### src/rtl/bsg_dmc_pearl_pkg.sv
// Shared types and helpers for the DMC pearl configuration shadow.
// Optional feature macro: BSG_DMC_PEARL_CFG_PARITY_EN (adds a trailing
// even-parity bit to every configuration frame).
package bsg_dmc_pearl_pkg;

  // Deserialiser FSM: start bit seen in IDLE, then one state per frame field
  typedef enum logic [2:0] {
    IDLE = 3'd0,
    CH   = 3'd1,
    EL   = 3'd2,
    DATA = 3'd3,
    PAR  = 3'd4
  } bsg_dmc_pearl_cfg_state_e;

  // Number of configuration elements per controller (monitor select, monitor
  // downsample, osc, sys, cfg, dly)
  localparam int bsg_dmc_pearl_cfg_els_gp = 6;

  // Index width for n items; never narrower than one bit so that
  // single-entry fields still exist on the wire
  function automatic int bsg_dmc_pearl_lg(input int n);
    return (n > 1) ? $clog2(n) : 1;
  endfunction

  // Largest of three field lengths, used to size the shared bit counter
  function automatic int bsg_dmc_pearl_max3(input int a, input int b, input int c);
    int m;
    m = (a > b) ? a : b;
    return (m > c) ? m : c;
  endfunction

endpackage

### src/rtl/bsg_dmc_pearl_cfg_deser.sv
// Bit-serial configuration frame deserialiser.
// Frame: start(1) | channel | element | payload | [parity], each field LSB-first.
// Emits a single-cycle write strobe on the edge that accepts the final bit;
// w_err_o flags an out-of-range index or (with BSG_DMC_PEARL_CFG_PARITY_EN)
// a parity mismatch, in which case the write must be dropped.
module bsg_dmc_pearl_cfg_deser
  import bsg_dmc_pearl_pkg::*;
#(
  parameter int num_ch_p = 2,
  parameter int els_p    = bsg_dmc_pearl_cfg_els_gp,
  parameter int width_p  = 8,
  parameter int lg_ch_lp = bsg_dmc_pearl_lg(num_ch_p),
  parameter int lg_el_lp = bsg_dmc_pearl_lg(els_p)
) (
  input  logic                clk_i,
  input  logic                reset_n_i,
  input  logic                v_i,
  input  logic                data_i,
  output logic                w_v_o,
  output logic [lg_ch_lp-1:0] w_ch_o,
  output logic [lg_el_lp-1:0] w_el_o,
  output logic [width_p-1:0]  w_data_o,
  output logic                w_err_o,
  output logic                busy_o
);

  // All index and payload bits share one shift register: bits enter at the
  // top, so after the last field bit the channel sits at bit 0.
  localparam int fields_lp = lg_ch_lp + lg_el_lp + width_p;
  localparam int cnt_w_lp  = bsg_dmc_pearl_lg(bsg_dmc_pearl_max3(lg_ch_lp, lg_el_lp, width_p));

  localparam logic [cnt_w_lp-1:0] ch_last_lp   = cnt_w_lp'(lg_ch_lp - 1);
  localparam logic [cnt_w_lp-1:0] el_last_lp   = cnt_w_lp'(lg_el_lp - 1);
  localparam logic [cnt_w_lp-1:0] data_last_lp = cnt_w_lp'(width_p - 1);

`ifdef BSG_DMC_PEARL_CFG_PARITY_EN
  localparam bsg_dmc_pearl_cfg_state_e data_exit_lp = PAR;
`else
  localparam bsg_dmc_pearl_cfg_state_e data_exit_lp = IDLE;
`endif

  bsg_dmc_pearl_cfg_state_e state_reg, state_next;
  logic [cnt_w_lp-1:0]      cnt_reg, cnt_next;
  logic [fields_lp-1:0]     sr_reg, sr_next;
  logic [fields_lp-1:0]     fields;
  logic                     par_bad;
  logic                     ch_bad;
  logic                     el_bad;

  // State, bit counter and field shift register; reset aborts any partial frame
  always_ff @(posedge clk_i or negedge reset_n_i) begin
    if (!reset_n_i) begin
      state_reg <= IDLE;
      cnt_reg   <= '0;
      sr_reg    <= '0;
    end else begin
      state_reg <= state_next;
      cnt_reg   <= cnt_next;
      sr_reg    <= sr_next;
    end
  end

  // Next-state: advance only on accepted bits, walking the fields in order
  always_comb begin
    state_next = state_reg;
    cnt_next   = cnt_reg;
    sr_next    = sr_reg;
    if (v_i) begin
      case (state_reg)
        IDLE: begin
          if (data_i) begin
            state_next = CH;
            cnt_next   = '0;
          end
        end
        CH: begin
          sr_next = {data_i, sr_reg[fields_lp-1:1]};
          if (cnt_reg == ch_last_lp) begin
            state_next = EL;
            cnt_next   = '0;
          end else begin
            cnt_next = cnt_reg + cnt_w_lp'(1);
          end
        end
        EL: begin
          sr_next = {data_i, sr_reg[fields_lp-1:1]};
          if (cnt_reg == el_last_lp) begin
            state_next = DATA;
            cnt_next   = '0;
          end else begin
            cnt_next = cnt_reg + cnt_w_lp'(1);
          end
        end
        DATA: begin
          sr_next = {data_i, sr_reg[fields_lp-1:1]};
          if (cnt_reg == data_last_lp) begin
            state_next = data_exit_lp;
            cnt_next   = '0;
          end else begin
            cnt_next = cnt_reg + cnt_w_lp'(1);
          end
        end
        PAR: begin
          state_next = IDLE;
          cnt_next   = '0;
        end
        default: begin
          state_next = IDLE;
          cnt_next   = '0;
        end
      endcase
    end
  end

  // Outputs: the completing bit is folded in combinationally so the write
  // lands on the same edge that accepts it
  always_comb begin
    w_v_o   = 1'b0;
    fields  = sr_reg;
    par_bad = 1'b0;
`ifdef BSG_DMC_PEARL_CFG_PARITY_EN
    w_v_o   = v_i && (state_reg == PAR);
    fields  = sr_reg;
    par_bad = ^{sr_reg, data_i};
`else
    w_v_o   = v_i && (state_reg == DATA) && (cnt_reg == data_last_lp);
    fields  = {data_i, sr_reg[fields_lp-1:1]};
`endif
  end

  assign w_ch_o   = fields[lg_ch_lp-1:0];
  assign w_el_o   = fields[lg_ch_lp +: lg_el_lp];
  assign w_data_o = fields[lg_ch_lp + lg_el_lp +: width_p];

  // Range checks exist only when the index field can encode unused values
  if ((1 << lg_ch_lp) > num_ch_p) begin : g_ch_chk
    assign ch_bad = (w_ch_o >= lg_ch_lp'(num_ch_p));
  end else begin : g_ch_full
    assign ch_bad = 1'b0;
  end

  if ((1 << lg_el_lp) > els_p) begin : g_el_chk
    assign el_bad = (w_el_o >= lg_el_lp'(els_p));
  end else begin : g_el_full
    assign el_bad = 1'b0;
  end

  assign w_err_o = ch_bad | el_bad | par_bad;
  assign busy_o  = (state_reg != IDLE);

endmodule

### src/rtl/bsg_dmc_pearl_cfg_shadow.sv
// Multi-channel double-buffered configuration shadow for the DMC pearl.
// Serial frames fill per-channel shadow registers; a commit copies one
// channel's whole shadow set to its active outputs in a single edge, so a
// controller never observes a half-updated configuration.
// Optional feature macro: BSG_DMC_PEARL_CFG_PARITY_EN.
module bsg_dmc_pearl_cfg_shadow
  import bsg_dmc_pearl_pkg::*;
#(
  parameter int num_ch_p = 2,
  parameter int els_p    = bsg_dmc_pearl_cfg_els_gp,
  parameter int width_p  = 8,
  parameter int lg_ch_lp = bsg_dmc_pearl_lg(num_ch_p)
) (
  input  logic                                        clk_i,
  input  logic                                        reset_n_i,
  input  logic                                        v_i,
  input  logic                                        data_i,
  input  logic                                        commit_v_i,
  input  logic [lg_ch_lp-1:0]                         commit_ch_i,
  output logic [num_ch_p-1:0][els_p-1:0][width_p-1:0] cfg_o,
  output logic [num_ch_p-1:0]                         pending_o,
  output logic                                        busy_o,
  output logic                                        err_o
);

  localparam int lg_el_lp = bsg_dmc_pearl_lg(els_p);

  logic                w_v;
  logic [lg_ch_lp-1:0] w_ch;
  logic [lg_el_lp-1:0] w_el;
  logic [width_p-1:0]  w_data;
  logic                w_err;
  logic                commit_oob;
  logic                err_reg;

  bsg_dmc_pearl_cfg_deser #(
    .num_ch_p (num_ch_p),
    .els_p    (els_p),
    .width_p  (width_p),
    .lg_ch_lp (lg_ch_lp),
    .lg_el_lp (lg_el_lp)
  ) deser (
    .clk_i     (clk_i),
    .reset_n_i (reset_n_i),
    .v_i       (v_i),
    .data_i    (data_i),
    .w_v_o     (w_v),
    .w_ch_o    (w_ch),
    .w_el_o    (w_el),
    .w_data_o  (w_data),
    .w_err_o   (w_err),
    .busy_o    (busy_o)
  );

  // A commit can only be out of range when the index encodes unused channels
  if ((1 << lg_ch_lp) > num_ch_p) begin : g_commit_chk
    assign commit_oob = commit_v_i && (commit_ch_i >= lg_ch_lp'(num_ch_p));
  end else begin : g_commit_full
    assign commit_oob = 1'b0;
  end

  // Sticky error: bad frame or out-of-range commit; only reset clears it
  always_ff @(posedge clk_i or negedge reset_n_i) begin
    if (!reset_n_i) begin
      err_reg <= 1'b0;
    end else if ((w_v && w_err) || commit_oob) begin
      err_reg <= 1'b1;
    end
  end

  assign err_o = err_reg;

  genvar gi, gj;
  for (gi = 0; gi < num_ch_p; gi++) begin : g_ch
    logic write_ch;
    logic commit_ch;
    logic pending_reg;

    assign write_ch  = w_v && !w_err && (w_ch == lg_ch_lp'(gi));
    assign commit_ch = commit_v_i && (commit_ch_i == lg_ch_lp'(gi));

    // Pending tracks unpublished shadow writes; a write wins over a
    // same-edge commit because the commit publishes the pre-write value
    always_ff @(posedge clk_i or negedge reset_n_i) begin
      if (!reset_n_i) begin
        pending_reg <= 1'b0;
      end else if (write_ch) begin
        pending_reg <= 1'b1;
      end else if (commit_ch) begin
        pending_reg <= 1'b0;
      end
    end

    assign pending_o[gi] = pending_reg;

    for (gj = 0; gj < els_p; gj++) begin : g_el
      logic                write_el;
      logic [width_p-1:0]  shadow_reg;
      logic [width_p-1:0]  active_reg;

      assign write_el = write_ch && (w_el == lg_el_lp'(gj));

      // Shadow element takes the frame payload; active copy samples the
      // old shadow value on commit, giving the pre-write value on collision
      always_ff @(posedge clk_i or negedge reset_n_i) begin
        if (!reset_n_i) begin
          shadow_reg <= '0;
          active_reg <= '0;
        end else begin
          if (write_el) begin
            shadow_reg <= w_data;
          end
          if (commit_ch) begin
            active_reg <= shadow_reg;
          end
        end
      end

      assign cfg_o[gi][gj] = active_reg;
    end
  end

endmodule

### config.mk
export PLATFORM = ihp-sg13g2
export DESIGN_NAME = bsg_dmc_pearl_cfg_shadow
export DESIGN_NICKNAME = d
export VERILOG_FILES = /design/src/rtl/bsg_dmc_pearl_pkg.sv /design/src/rtl/bsg_dmc_pearl_cfg_deser.sv /design/src/rtl/bsg_dmc_pearl_cfg_shadow.sv
export SDC_FILE = /design/constraint.sdc
export NUM_CORES = 1
export LEC_CHECK = 0
export ABC_AREA = 1
export BUFFER_PORTS_ARGS = -buffer_cell sg13g2_buf_2
export CORE_UTILIZATION = 50
export DETAILED_ROUTE_END_ITERATION = 10
export PLACE_DENSITY = 0.72
export SYNTH_ARGS = -nofsm -noshare
export SYNTH_HDL_FRONTEND = slang
export SYNTH_HIERARCHICAL = 1
export SYNTH_SLANG_ARGS = --single-unit
### constraint.sdc
create_clock -name clk_i -period 1.9 [get_ports clk_i]
set_clock_uncertainty 0.05 [all_clocks]
set_input_delay 0.095 -clock clk_i [delete_from_list [all_inputs] [get_ports clk_i]]
set_output_delay 0.095 -clock clk_i [all_outputs]
set_load 0.01 [all_outputs]
# Yosys cells after proc, flatten, opt, wreduce, memory -nomap -nowiden
# Cells that the tools add are included.
[totals] reg_bits=213 elab_cells=93
[classes] add_sub_neg=1 magnitude_cmp=1 eq_ne=14 mux=14 n_bitwise=2 reduce_logical=31
[op_table] cell="two-way mux 3 bit" n=8
[op_table] cell="one-hot mux 3 bit (4 select lines)" n=2
[op_table] cell="logical AND 1 bit" n=20
[op_table] cell="== test 3 x 2 -> 1 bit (second input constant)" n=5
[op_table] cell="== test 3 bit (second input constant)" n=3
[op_table] cell="zero test 3 bit" n=3
[op_table] cell="== test 3 x 1 -> 1 bit (second input constant)" n=2
[op_table] cell="!= test 2 x 1 -> 1 bit (second input constant)" n=3
[op_table] cell="AND reduction 5 bit" n=1
[op_table] cell="two-way mux 1 bit" n=4
[op_table] cell="AND reduction 2 bit" n=2
[op_table] cell="nonzero test 2 bit" n=2
[op_table] cell="adder 3 x 1 -> 3 bit (second input constant)" n=1
[op_table] cell="greater-or-equal comparator 3 bit (second input constant)" n=1
[op_table] cell="nonzero test 3 bit" n=1
[op_table] cell="OR reduction 3 bit" n=1
[op_table] cell="!= test 2 bit (second input constant)" n=1
[op_table] cell="inverter 1 bit" n=2
[op_table] cell="zero test 1 bit" n=1

# Longest topological paths before layout
# Gate-level depths: netlist (run 1).
[logic_depth] depth_word=6 depth_mapped=11 depth_no_buf=9

# Modules after synthesis
# The synthesis (run 1) kept the hierarchy.
[by_module_without_submodules] module="bsg_dmc_pearl_cfg_shadow" instances=1 cells_each=659 area_per_inst_um2=14689.4 seq_area_each_um2=9552.8
[by_module_without_submodules] module="bsg_dmc_pearl_cfg_deser" instances=1 cells_each=92 area_per_inst_um2=1449.7 seq_area_each_um2=783.8

# Worst setup path after synthesis (run 1)
# Ideal clock, no wire load.
[synth_path] kind="register to register" startpoint="register deser.cnt_reg[0]" endpoint="register g_ch[0].g_el[0].shadow_reg[1]" setup_ns=0.118 arrival_ns=1.106 required_time_ns=1.732 path_slack_ns=0.626 stages_incl_launch_ff=12 path_buffers=3 cell_sequence="dfrbpq_1 -> nand2_2 -> nor2_2 -> inv_1 -> nor3_1 -> inv_1 -> nor3_2 -> buf_8 -> buf_16 -> buf_8 -> nand3_1 -> nand2_1"
[synth_between] elab_chain_cells=5
[synth_lines] element="start, declared" line="bsg_dmc_pearl_cfg_deser.sv:43" source="logic [cnt_w_lp-1:0] cnt_reg, cnt_next;"
[synth_lines] element="start signal, assigned" line="bsg_dmc_pearl_cfg_deser.sv:58" source="cnt_reg <= cnt_next;"
[synth_lines] element="== test 3 bit" line="bsg_dmc_pearl_cfg_deser.sv:126" source="w_v_o = v_i && (state_reg == DATA) && (cnt_reg == data_last_lp);"
[synth_lines] element="logical AND 1 bit" line="bsg_dmc_pearl_cfg_deser.sv:126"
[synth_lines] element="net w_v" line="bsg_dmc_pearl_cfg_shadow.sv:28" source="logic w_v;"
[synth_lines] element="logical AND 1 bit (2 in series)" line="bsg_dmc_pearl_cfg_shadow.sv:79" source="assign write_ch = w_v && !w_err && (w_ch == lg_ch_lp'(gi));"
[synth_lines] element="logical AND 1 bit" line="bsg_dmc_pearl_cfg_shadow.sv:101" source="assign write_el = write_ch && (w_el == lg_el_lp'(gj));"
[synth_lines] element="end signal, assigned" line="bsg_dmc_pearl_cfg_shadow.sv:111" source="shadow_reg <= w_data;"
[synth_lines] element="end, declared" line="bsg_dmc_pearl_cfg_shadow.sv:98" source="logic [width_p-1:0] shadow_reg;"
# The timed path passes the listed nets, and every way through them passes these cells.
# A chain may end at the register's enable or synchronous reset.

# Final worst setup path (run 1)
[layout_path] startpoint="register deser.cnt_reg[0]" endpoint="register g_ch[0].g_el[1].shadow_reg[3]"
[layout_between] elab_chain_cells=5
[layout_lines] element="== test 3 bit" line="bsg_dmc_pearl_cfg_deser.sv:126"
[layout_lines] element="logical AND 1 bit" line="bsg_dmc_pearl_cfg_deser.sv:126"
[layout_lines] element="net w_v" line="bsg_dmc_pearl_cfg_shadow.sv:28"
[layout_lines] element="logical AND 1 bit (2 in series)" line="bsg_dmc_pearl_cfg_shadow.sv:79"
[layout_lines] element="logical AND 1 bit" line="bsg_dmc_pearl_cfg_shadow.sv:101"
[layout_lines] element="end signal, assigned" line="bsg_dmc_pearl_cfg_shadow.sv:111"
[layout_lines] element="end, declared" line="bsg_dmc_pearl_cfg_shadow.sv:98"
# The timed path passes the listed nets, and every way through them passes these cells.

==> metrics, run 1 <==
status=finished, final reports clean; Die X=215 um; Fin. Hold Viols=0; CTS tree=built; via count=5607; # port buffers=~110; Routed Metal2 length=14200 um; WL final=26900 um; die area=0.0461 mm2; critical path class=flip-flop to flip-flop; DR vias/cell=5.94; post-synthesis simple-gate area fraction=18.3%; flop and latch count out of synthesis=211; main combinational cell family by area after synthesis=simple AND/OR/NAND/NOR gates; Syn Inst Count=751; CTS Buf Count=32; Power, Total=11.0 mW; post-synth top area cell=dfrbpq_1; DRT antenna net count=0; Post-route DRC=0; Die Y=215 um; hpwl dp=about 20000 um; Worst VDD drop=6.78 mV; worst hold path class=input pin to flip-flop; ant diodes=0; CTS-repair resized insts=0; final setup vio count=0; Leakage=roughly 960 nW; H-tree Lvls=2; crit path max fanout=8; Min Clock Period, post-route=1.66 ns; latest clock arrival within the worst-skew pair=0.30 ns; clock-pin slew on the worst setup and hold paths=0.03 ns; Placer Congestion=0.495; multiplexer area fraction after synthesis=11.0%; Worst EP arrival=1.78 ns; core region area=0.0318 mm2; clk root buf=buf_8; Setup Fix Bufs, Post-CTS=0; largest net degree at the start of global routing=9; Post-Syn Area per Cell=21.5 um2; first-pass GRT wire length=41200 um; Clock Path Buffers=3; Detailed Route Iter0 Violations=203; register area share after synthesis=64.0%; CTS Sinks=211; WP data required=2.02 ns; Worst slew margin=about 90%; top post-synthesis cells by area=dfrbpq_1 64%, mux2_1 11%, nand2_1 10%, nand3_1 4.8%, buf_8 2.9%; vias in the first global route=5871; Hold Buf Count CTS=0; Netlist Area Pre-Place=0.0161 mm2; PD cells=597 mW/mm2; share of post-route cells with drive strength above 1=19.8%; max cap viols=0; setup tns final=0 ns; starting density of the core=50.7%; RSZ-0062 raised after global routing=no; Synth Warn #=4; Worst Tran Pin Value=slightly above 0.3 ns; ys flop type=dfrbpq_1; DR WL/cell=between 20 and 30 um; max-fanout violation count=0; Tapcells=0; Metal3 Routed Length=12400 um; 1st-pass router iterations=6; synthesized net count=~760; nets=950; fin crit share=87.4%; # IOs=approximately 110; total grt overflow=0; P&R area growth vs syn=14.6%; Slew Limit Fails=0; initial antenna violation count=0; share of the synthesized area in the top cell type=64.0%; Commonest cells post-synth=230 x nand2_1, 211 x dfrbpq_1, 98 x mux2_1, 85 x nand3_1, 20 x buf_8; CP Launch Type=flip-flop; FP Rows=47; count leader, synth=nand2_1; Compound-Gate Fraction of Synth Area=less than 1%; xor-xnor portion of the synthesized cell area=0%; Total Routing Usage GR=7.71%; Metal4 wire length=336 um; Worst setup EP type=flip-flop; f_max=~600 MHz; synth unique cells=23
## layout make-up
cell class                      instances  area [um2]
Fill cell                            1600       13300
Multi-Input combinational cell        475        4880
Inverter                               20         123
Clock buffer                           34        1430
Timing Repair Buffer                  204        1710
Sequential cell                       211       10300
## layer usage
metal | track usage, % | part of all wire (%)
Metal2 | 18.4 | 53
Metal3 | 12.9 | 46
Metal4 | 0.0384 | 1.2
Metal5 | 0 | 0
## cell families (layout without fill, tap and decap cells)
| logic type | after synthesis | after routing |
|---|---|---|
| multiplexers | 98 | 98 |
| AND/OR/NAND/NOR | 361 | 361 |
| AO/OA/AOI/OAI | 16 | 16 |
| buffers and inverters | 65 | 258 |
| flip-flops | 211 | 211 |
## power breakdown
group	internal [mW]	switching, mW
registers	6.26	0.185
clock network	2.40	1.23
logic	0.295	0.660
## worst max-delay path, cell delays in order (launching register included)
cell      delay (ns)
dfrbpq_1        0.24
nand2_2         0.09
nor2_2          0.07
inv_1           0.05
nor3_1          0.22
inv_1           0.09
nor3_2          0.20
buf_1           0.20
buf_1           0.18
nand3_1         0.09
nand2_1         0.06
## final timing paths
kind | from | end | slack, ns | depth (start not counted)
max in group asynchronous | reset_n_i | g_ch[0].g_el[0].active_reg[5] | 1.16 | 5
min in group asynchronous | reset_n_i | g_ch[1].g_el[2].shadow_reg[1] | 0.12 | 2
min | data_i | g_ch[1].g_el[2].shadow_reg[7] | 0.009 | 3
min reg2reg | g_ch[0].g_el[0].shadow_reg[0] | g_ch[0].g_el[0].shadow_reg[0] | 0.24 | 2
max | deser/cnt_reg[0] | g_ch[0].g_el[1].shadow_reg[3] | 0.24 | 10
max reg2reg | deser/cnt_reg[0] | g_ch[0].g_el[1].shadow_reg[3] | 0.24 | 10
## placed cells by master (no fill, tap or decap), types with 7 or more instances in the layout
cell	n
buf_1	91
buf_16	29
buf_2	110
dfrbpq_1	211
inv_1	16
mux2_1	98
nand2_1	230
nand2_2	19
nand3_1	85
nor2_1	7
nor2_2	8
o21ai_1	7
## stage by stage
stage	instance area, um2	worst slack [ns]	hold WS, ns	util (%)	std cells
4_1_cts	18500	0.263	0.000311	58.1	944
3_5_place_dp	17100	0.263	0.227	53.6	910
5_1_grt	18500	0.0921	0.00471	58.1	944
6_report	18500	0.239	0.00872	58.1	944
2_1_floorplan	16100	0.626	0.142	-	751
3_3_place_gp	17100	0.330	0.225	53.6	910
Note: power is estimated with default switching activity, not from simulation.
==> run 2: changes to the inputs <==
--- a/config.mk
+++ b/config.mk
@@ -5,11 +5,11 @@
 export SDC_FILE = /design/constraint.sdc
 export NUM_CORES = 1
 export LEC_CHECK = 0
-export ABC_AREA = 1
 export BUFFER_PORTS_ARGS = -buffer_cell sg13g2_buf_2
 export CORE_UTILIZATION = 50
 export DETAILED_ROUTE_END_ITERATION = 10
-export PLACE_DENSITY = 0.72
+export PLACE_DENSITY = 0.73
+export SLEW_MARGIN = 25
 export SYNTH_ARGS = -nofsm -noshare
 export SYNTH_HDL_FRONTEND = slang
 export SYNTH_HIERARCHICAL = 1
==> metrics, run 2 <==
hpwl dp=18500 um (was 20100 um); commonest non-fill, non-tap cell in the layout=dfrbpq_1 (was nand2_1); # IOs=106 (unchanged); crit path max fanout=8 (unchanged); Placer Congestion=0.524 (was 0.495); CP Launch Type=flip-flop (unchanged); share of the synthesized area in the top cell type=68.4% (was 64.0%); FF+latch area=0.0103 mm2 (unchanged); ant diodes=0 (unchanged); CTS Sinks=211 (unchanged); Die Y=209 um (was 215 um); Hold Buf Count CTS=1 (was 0); Min Clock Period, post-route=1.57 ns (was 1.66 ns); CTS tree=built (unchanged); initial antenna violation count=0 (unchanged); Sw Share=18.9% (about the same); f_max=637 MHz (was 602 MHz); count leader, synth=dfrbpq_1 (was nand2_1); max cap viols=0 (unchanged); critical path class=flip-flop to flip-flop (unchanged); core region area=0.0295 mm2 (was 0.0318 mm2); Worst Tran Pin Value=0.302 ns (was 0.305 ns); post-synth top area cell=dfrbpq_1 (unchanged); Filler cells=1328 (was 1600); DR WL/cell=35.2 um (was 28.5 um); Clock Path Buffers=3 (unchanged); setup tns final=0 ns (unchanged); 1st-pass router iterations=4 (was 6); RSZ-0062 raised after global routing=no (unchanged); top post-synthesis cells by area=dfrbpq_1 68%, mux2_1 24%, buf_4 1.4%, buf_1 0.67%, nand3_1 0.60% (was dfrbpq_1 64%, mux2_1 11%, nand2_1 10%, nand3_1 4.8%, buf_8 2.9%); Metal4 wire length=221 um (was 336 um); H-tree Lvls=2 (unchanged); status=finished, final reports clean (unchanged); synthesized net count=525 (was 757); Combinational Power Share=13.3% (was 8.7%); WP data required=2.02 ns (about the same); Total Routing Usage GR=7.50% (was 7.71%); sw power=2.61 mW (was 2.08 mW); Worst slew margin=88.0% (was 87.8%); Metal3 Routed Length=11200 um (was 12400 um); register share of total power=60.6% (was 58.4%); via count=4598 (was 5607); Worst EP arrival=1.69 ns (was 1.78 ns); Worst VDD drop=6.28 mV (was 6.78 mV); Die X=209 um (was 215 um); Leakage=887 nW (was 956 nW); Synth Warn #=4 (unchanged); Routed Metal2 length=13500 um (was 14200 um); max-fanout violation count=0 (unchanged); Setup Fix Bufs, Post-CTS=0 (unchanged); ys flop type=dfrbpq_1 (unchanged); Clock power frac=26.1% (was 32.9%); Tapcells=0 (unchanged); Worst setup EP type=flip-flop (unchanged); flop and latch count out of synthesis=211 (unchanged); clk root buf=buf_8 (unchanged); FP Rows=45 (was 47); share of post-route cells with drive strength above 1=21.7% (was 19.8%); register area share after synthesis=68.4% (was 64.0%); Power, Total=13.8 mW (was 11.0 mW); Detailed Route Iter0 Violations=177 (was 203); fin crit share=82.6% (was 87.4%); latest clock arrival within the worst-skew pair=0.29 ns (was 0.30 ns); total grt overflow=0 (unchanged); Commonest cells post-synth=211 x dfrbpq_1, 203 x mux2_1, 15 x buf_4, 14 x buf_1, 10 x nand3_1 (was 230 x nand2_1, 211 x dfrbpq_1, 98 x mux2_1, 85 x nand3_1, 20 x buf_8); Multi-input gate area=0.00428 mm2 (was 0.00488 mm2); DR vias/cell=6.52 (was 5.94); PD cells=780 mW/mm2 (was 597 mW/mm2); Int Pwr=11.2 mW (was 8.95 mW); DRT antenna net count=0 (unchanged); worst hold path class=input pin to asynchronous set/reset pin (was input pin to flip-flop); die area=0.0436 mm2 (was 0.0461 mm2); clock-pin slew on the worst setup and hold paths=0.03 ns (about the same); P&R area growth vs syn=16.9% (was 14.6%); vias in the first global route=5033 (was 5871); # port buffers=105 (unchanged); nets=711 (was 950); Post-Syn Area per Cell=29.1 um2 (was 21.5 um2); WL final=24800 um (was 26900 um); Slew Limit Fails=0 (unchanged); starting density of the core=51.3% (was 50.7%); Syn Inst Count=519 (was 751); Post-route DRC=0 (unchanged); first-pass GRT wire length=38200 um (was 41200 um); leading cell types in the layout, fill and taps excluded=211 x dfrbpq_1, 203 x mux2_1, 110 x buf_2 (was 230 x nand2_1, 211 x dfrbpq_1, 110 x buf_2); CTS-repair resized insts=0 (unchanged); CTS Buf Count=32 (unchanged); synth unique cells=28 (was 23); Fin. Hold Viols=0 (unchanged); largest net degree at the start of global routing=9 (unchanged); Netlist Area Pre-Place=0.0151 mm2 (was 0.0161 mm2); final setup vio count=0 (unchanged)
[run 2: worst paths after layout]
check | startpoint | to | slack [ns] | cells past startpoint
worst max register to register | deser/cnt_reg[0] | g_ch[0].g_el[0].shadow_reg[7] | 0.33 | 7
worst min register to register | err_o | err_o | 0.23 | 1
max in group asynchronous | reset_n_i | g_ch[1].g_el[4].active_reg[5] | 1.09 | 4
worst min-delay path | reset_n_i | g_ch[1].g_el[0].active_reg[2] | 0.03 | 1
min in group clk_i | v_i | deser/state_reg[1] | 0.06 | 4
worst max-delay path | deser/cnt_reg[0] | g_ch[0].g_el[0].shadow_reg[7] | 0.33 | 7
[run 2: logic make-up after synthesis]
group | after synthesis | share of synthesized area [%]
flip-flops | 211 | 68.4
AND/OR/NAND/NOR | 43 | 2.77
multiplexers | 204 | 24.5
buffers and inverters | 45 | 3.37
AO/OA/AOI/OAI | 16 | 1.02
[run 2: worst max-delay path: stages, from the launching register on]
cell and delay [ns]:
dfrbpq_1 0.26, nand4_1 0.15, nor2_1 0.11, nor2b_2 0.18, buf_1 0.19, nand3_1 0.11
buf_1 0.21, mux2_1 0.19
[run 2: stage by stage]
stage	hold slack, ns	cell area [um2]	instances	utilization (%)	setup slack, ns
3_5_place_dp	0.230	16200	670	55.1	0.363
4_1_cts	0.0130	17700	705	60.0	0.352
2_1_floorplan	0.125	15100	519	-	0.612
6_report	0.0281	17700	705	60.0	0.331
3_3_place_gp	0.227	16200	670	55.1	0.400
5_1_grt	0.0113	17700	705	60.0	0.209
[run 2: power groups by stage]
stage,Clock (mW),Sequential (mW),Combinational (mW)
floorplan,0,8.29,1.03
global placement,0,8.39,1.81
detailed placement,0,8.42,1.86
CTS,3.63,8.39,1.87
global route,3.77,8.49,2.01
finish,3.60,8.35,1.84
[run 2: final cells by class]
type | count | area share, %
clock buffers | 34 | 8.11
flip-flops and latches | 211 | 58.5
repair buffers | 190 | 8.98
inverters | 7 | 0.246
multi-input cells | 263 | 24.2
[run 2: per-layer routing]
layer / part of all wire (%) / global-route usage, % / vias up
Metal2: 54 / 18.4 / 2178
Metal1: - / - / 2382
Metal5: 0.016 / 0 / -
Metal3: 45 / 12.2 / 36
Metal4: 0.89 / 0 / 2
==> run 3: changes to the inputs <==
--- a/config.mk
+++ b/config.mk
@@ -8,7 +8,7 @@
 export BUFFER_PORTS_ARGS = -buffer_cell sg13g2_buf_2
 export CORE_UTILIZATION = 50
 export DETAILED_ROUTE_END_ITERATION = 10
-export PLACE_DENSITY = 0.73
+export PLACE_DENSITY = 0.76
 export SLEW_MARGIN = 25
 export SYNTH_ARGS = -nofsm -noshare
 export SYNTH_HDL_FRONTEND = slang
==> constraint.sdc (replaced) <==
create_clock -name clk_i -period 1.3 [get_ports clk_i]
set_clock_uncertainty 0.05 [all_clocks]
set_input_delay 0.065 -clock clk_i [delete_from_list [all_inputs] [get_ports clk_i]]
set_output_delay 0.065 -clock clk_i [all_outputs]
set_load 0.01 [all_outputs]
==> metrics, run 3 (synthesis gave the netlist of run 2 again) <==
P&R area growth vs syn=19.4% (was 16.9%); Filler cells=1325 (was 1328); DR WL/cell=34.9 um (was 35.2 um); Fin Hold WS=0.0258 ns (was 0.0281 ns); Worst VDD drop=11.6 mV (was 6.28 mV); slack of the critical path=0.0128 ns (was 0.331 ns); FP Rows=45 (unchanged); Worst Tran Pin Value=0.237 ns (was 0.302 ns); # IOs=106 (unchanged); R2R setup slack=0.01 ns (was 0.33 ns); DR vias/cell=6.44 (was 6.52); latest clock arrival within the worst-skew pair=0.29 ns (about the same); RSZ-0062 raised after global routing=yes (was no); CP startpoint=deser/state_reg[1] (was deser/cnt_reg[0]); Clock Path Buffers=3 (unchanged); Placed Cells incl. Taps=688 (was 670); largest net degree at the start of global routing=9 (unchanged); worst hold path class=input pin to flip-flop (was input pin to asynchronous set/reset pin); Placer Congestion=0.513 (was 0.524); leading cell types in the layout, fill and taps excluded=208 x dfrbpq_1, 203 x mux2_1, 116 x buf_2 (was 211 x dfrbpq_1, 203 x mux2_1, 110 x buf_2); WP data required=1.42 ns (was 2.02 ns); 1st-pass router iterations=4 (unchanged); total grt overflow=0 (unchanged); nets=734 (was 711); CTS Buf Count=32 (unchanged); initial antenna violation count=0 (unchanged); commonest non-fill, non-tap cell in the layout=dfrbpq_1 (unchanged); hpwl dp=19100 um (was 18500 um); CP Launch Type=flip-flop (unchanged); ant diodes=0 (unchanged); core region area=0.0295 mm2 (unchanged); PD cells=1120 mW/mm2 (was 780 mW/mm2); Leakage=866 nW (was 887 nW); clock-pin slew on the worst setup and hold paths=0.03 ns (about the same); clk root buf=buf_8 (unchanged); WP buf/inv=2 (unchanged); Setup crit end=g_ch[1].g_el[5].shadow_reg[3] (was g_ch[0].g_el[0].shadow_reg[7]); Final Non-Filler Cells=728 (was 705); crit path max fanout=8 (unchanged); FF+latch area=0.0103 mm2 (about the same); worst-case reg-to-reg path depth=7 (unchanged); # port buffers=105 (unchanged); Power, Total=20.3 mW (was 13.8 mW); crit-path leading delay family=simple AND/OR/NAND/NOR gates (unchanged); Worst EP arrival=1.41 ns (was 1.69 ns); H-tree Lvls=2 (unchanged); Die X=209 um (unchanged); CP Depth=7 (unchanged); Fin. Hold Viols=0 (unchanged); Worst slew margin=90.5% (was 88.0%); via count=4690 (was 4598); die area=0.0436 mm2 (unchanged); Total Routing Usage GR=7.72% (was 7.50%); max-fanout violation count=0 (unchanged); worst reg2reg path startpoint=deser/state_reg[1] (was deser/cnt_reg[0]); CP max stage cell=dfrbpq_2 (was dfrbpq_1); max cap viols=0 (unchanged); vias in the first global route=5223 (was 5033); Post-route DRC=0 (unchanged); first-pass GRT wire length=39700 um (was 38200 um); CTS Sinks=211 (unchanged); share of post-route cells with drive strength above 1=24.9% (was 21.7%); Worst setup EP type=flip-flop (unchanged); f_max=777 MHz (was 637 MHz); fin crit share=99.0% (was 82.6%); DRT antenna net count=0 (unchanged); status=finished, final reports clean (unchanged); Tapcells=0 (unchanged); critical path class=flip-flop to flip-flop (unchanged); Multi-input gate area=0.00428 mm2 (about the same); worst r2r dst=g_ch[1].g_el[5].shadow_reg[3] (was g_ch[0].g_el[0].shadow_reg[7]); final setup vio count=0 (unchanged); starting density of the core=51.3% (unchanged); CTS tree=built (unchanged); Min Clock Period, post-route=1.29 ns (was 1.57 ns); hold_sp=data_i; Place WS=-0.0364 ns (was 0.363 ns); WL final=25400 um (was 24800 um); Die Y=209 um (unchanged); Slew Limit Fails=0 (unchanged); most used cell, CP=buf_8 (was buf_1); Detailed Route Iter0 Violations=162 (was 177); critical path, cell by cell=nand4_1 -> nor2_2 -> nor2b_2 -> buf_8 -> and4_1 -> buf_8 -> mux2_1 (was nand4_1 -> nor2_1 -> nor2b_2 -> buf_1 -> nand3_1 -> buf_1 -> mux2_1); Largest stage delay, worst path=0.18 ns (was 0.26 ns)
-- run 3: cell types whose count changed in the layout (fill, tap and decap cells not counted) --
cell,before,now
buf_4,0,12
buf_2,110,116
buf_8,5,11
dfrbpq_1,211,208
dfrbpq_2,0,3
buf_1,79,78
nor2_1,4,3
nor2_2,1,2
-- run 3: area by class of cell --
type	instances	area share (%)
inverter	7	0.241
sequential	211	57.3
multi-input combinational	263	23.7
timing repair buffer	213	10.8
clock buffer	34	7.94
-- run 3: per-layer routing --
| metal | global-route usage [%] | routed length (um) |
|---|---|---|
| Metal2 | 19.3 | 13600 |
| Metal3 | 12.3 | 11300 |
| Metal4 | 0 | 405 |
| Metal5 | 0 | 0 |
-- run 3: worst min path at each step --
stage | end | slack [ns] | depth (start not counted)
finish | deser/cnt_reg[0] | 0.03 | 4
global route | deser/state_reg[0] | 0.04 | 4
floorplan | deser/state_reg[0] | 0.09 | 1
global placement | err_o | 0.22 | 1
detailed placement | err_o | 0.23 | 1
CTS | deser/cnt_reg[0] | 0.02 | 4
-- run 3: timing repair --
action / 4_1_cts / 5_1_grt
setup buffers: 1 / 4
hold endpoints to repair: 1 / 0
pin swaps: 0 / 2
hold buffers: 1 / 0
setup endpoints to repair: 21 / 84
gates resized for setup: 0 / 5
-- run 3: worst register-to-register path: stages, from the launching register on --
cell	delay, ns
dfrbpq_2	0.18
nand4_1	0.16
nor2_2	0.09
nor2b_2	0.14
buf_8	0.09
and4_1	0.17
buf_8	0.10
mux2_1	0.17
-- run 3: per-stage QoR --
stage | utilization, % | TNS, ns | instance area [um2]
floorplan | - | 0 | 15100
global placement | 56.1 | 0 | 16500
detailed placement | 56.1 | -0.192 | 16500
CTS | 61.1 | -0.00595 | 18000
global route | 61.2 | -0.950 | 18000
finish | 61.2 | 0 | 18000
-- run 3: where the power goes --
group          internal [mW]  switching [mW]  total (mW)
clock network           3.50            1.78        5.29
logic                   1.54            1.27        2.81
registers               11.4           0.823        12.2
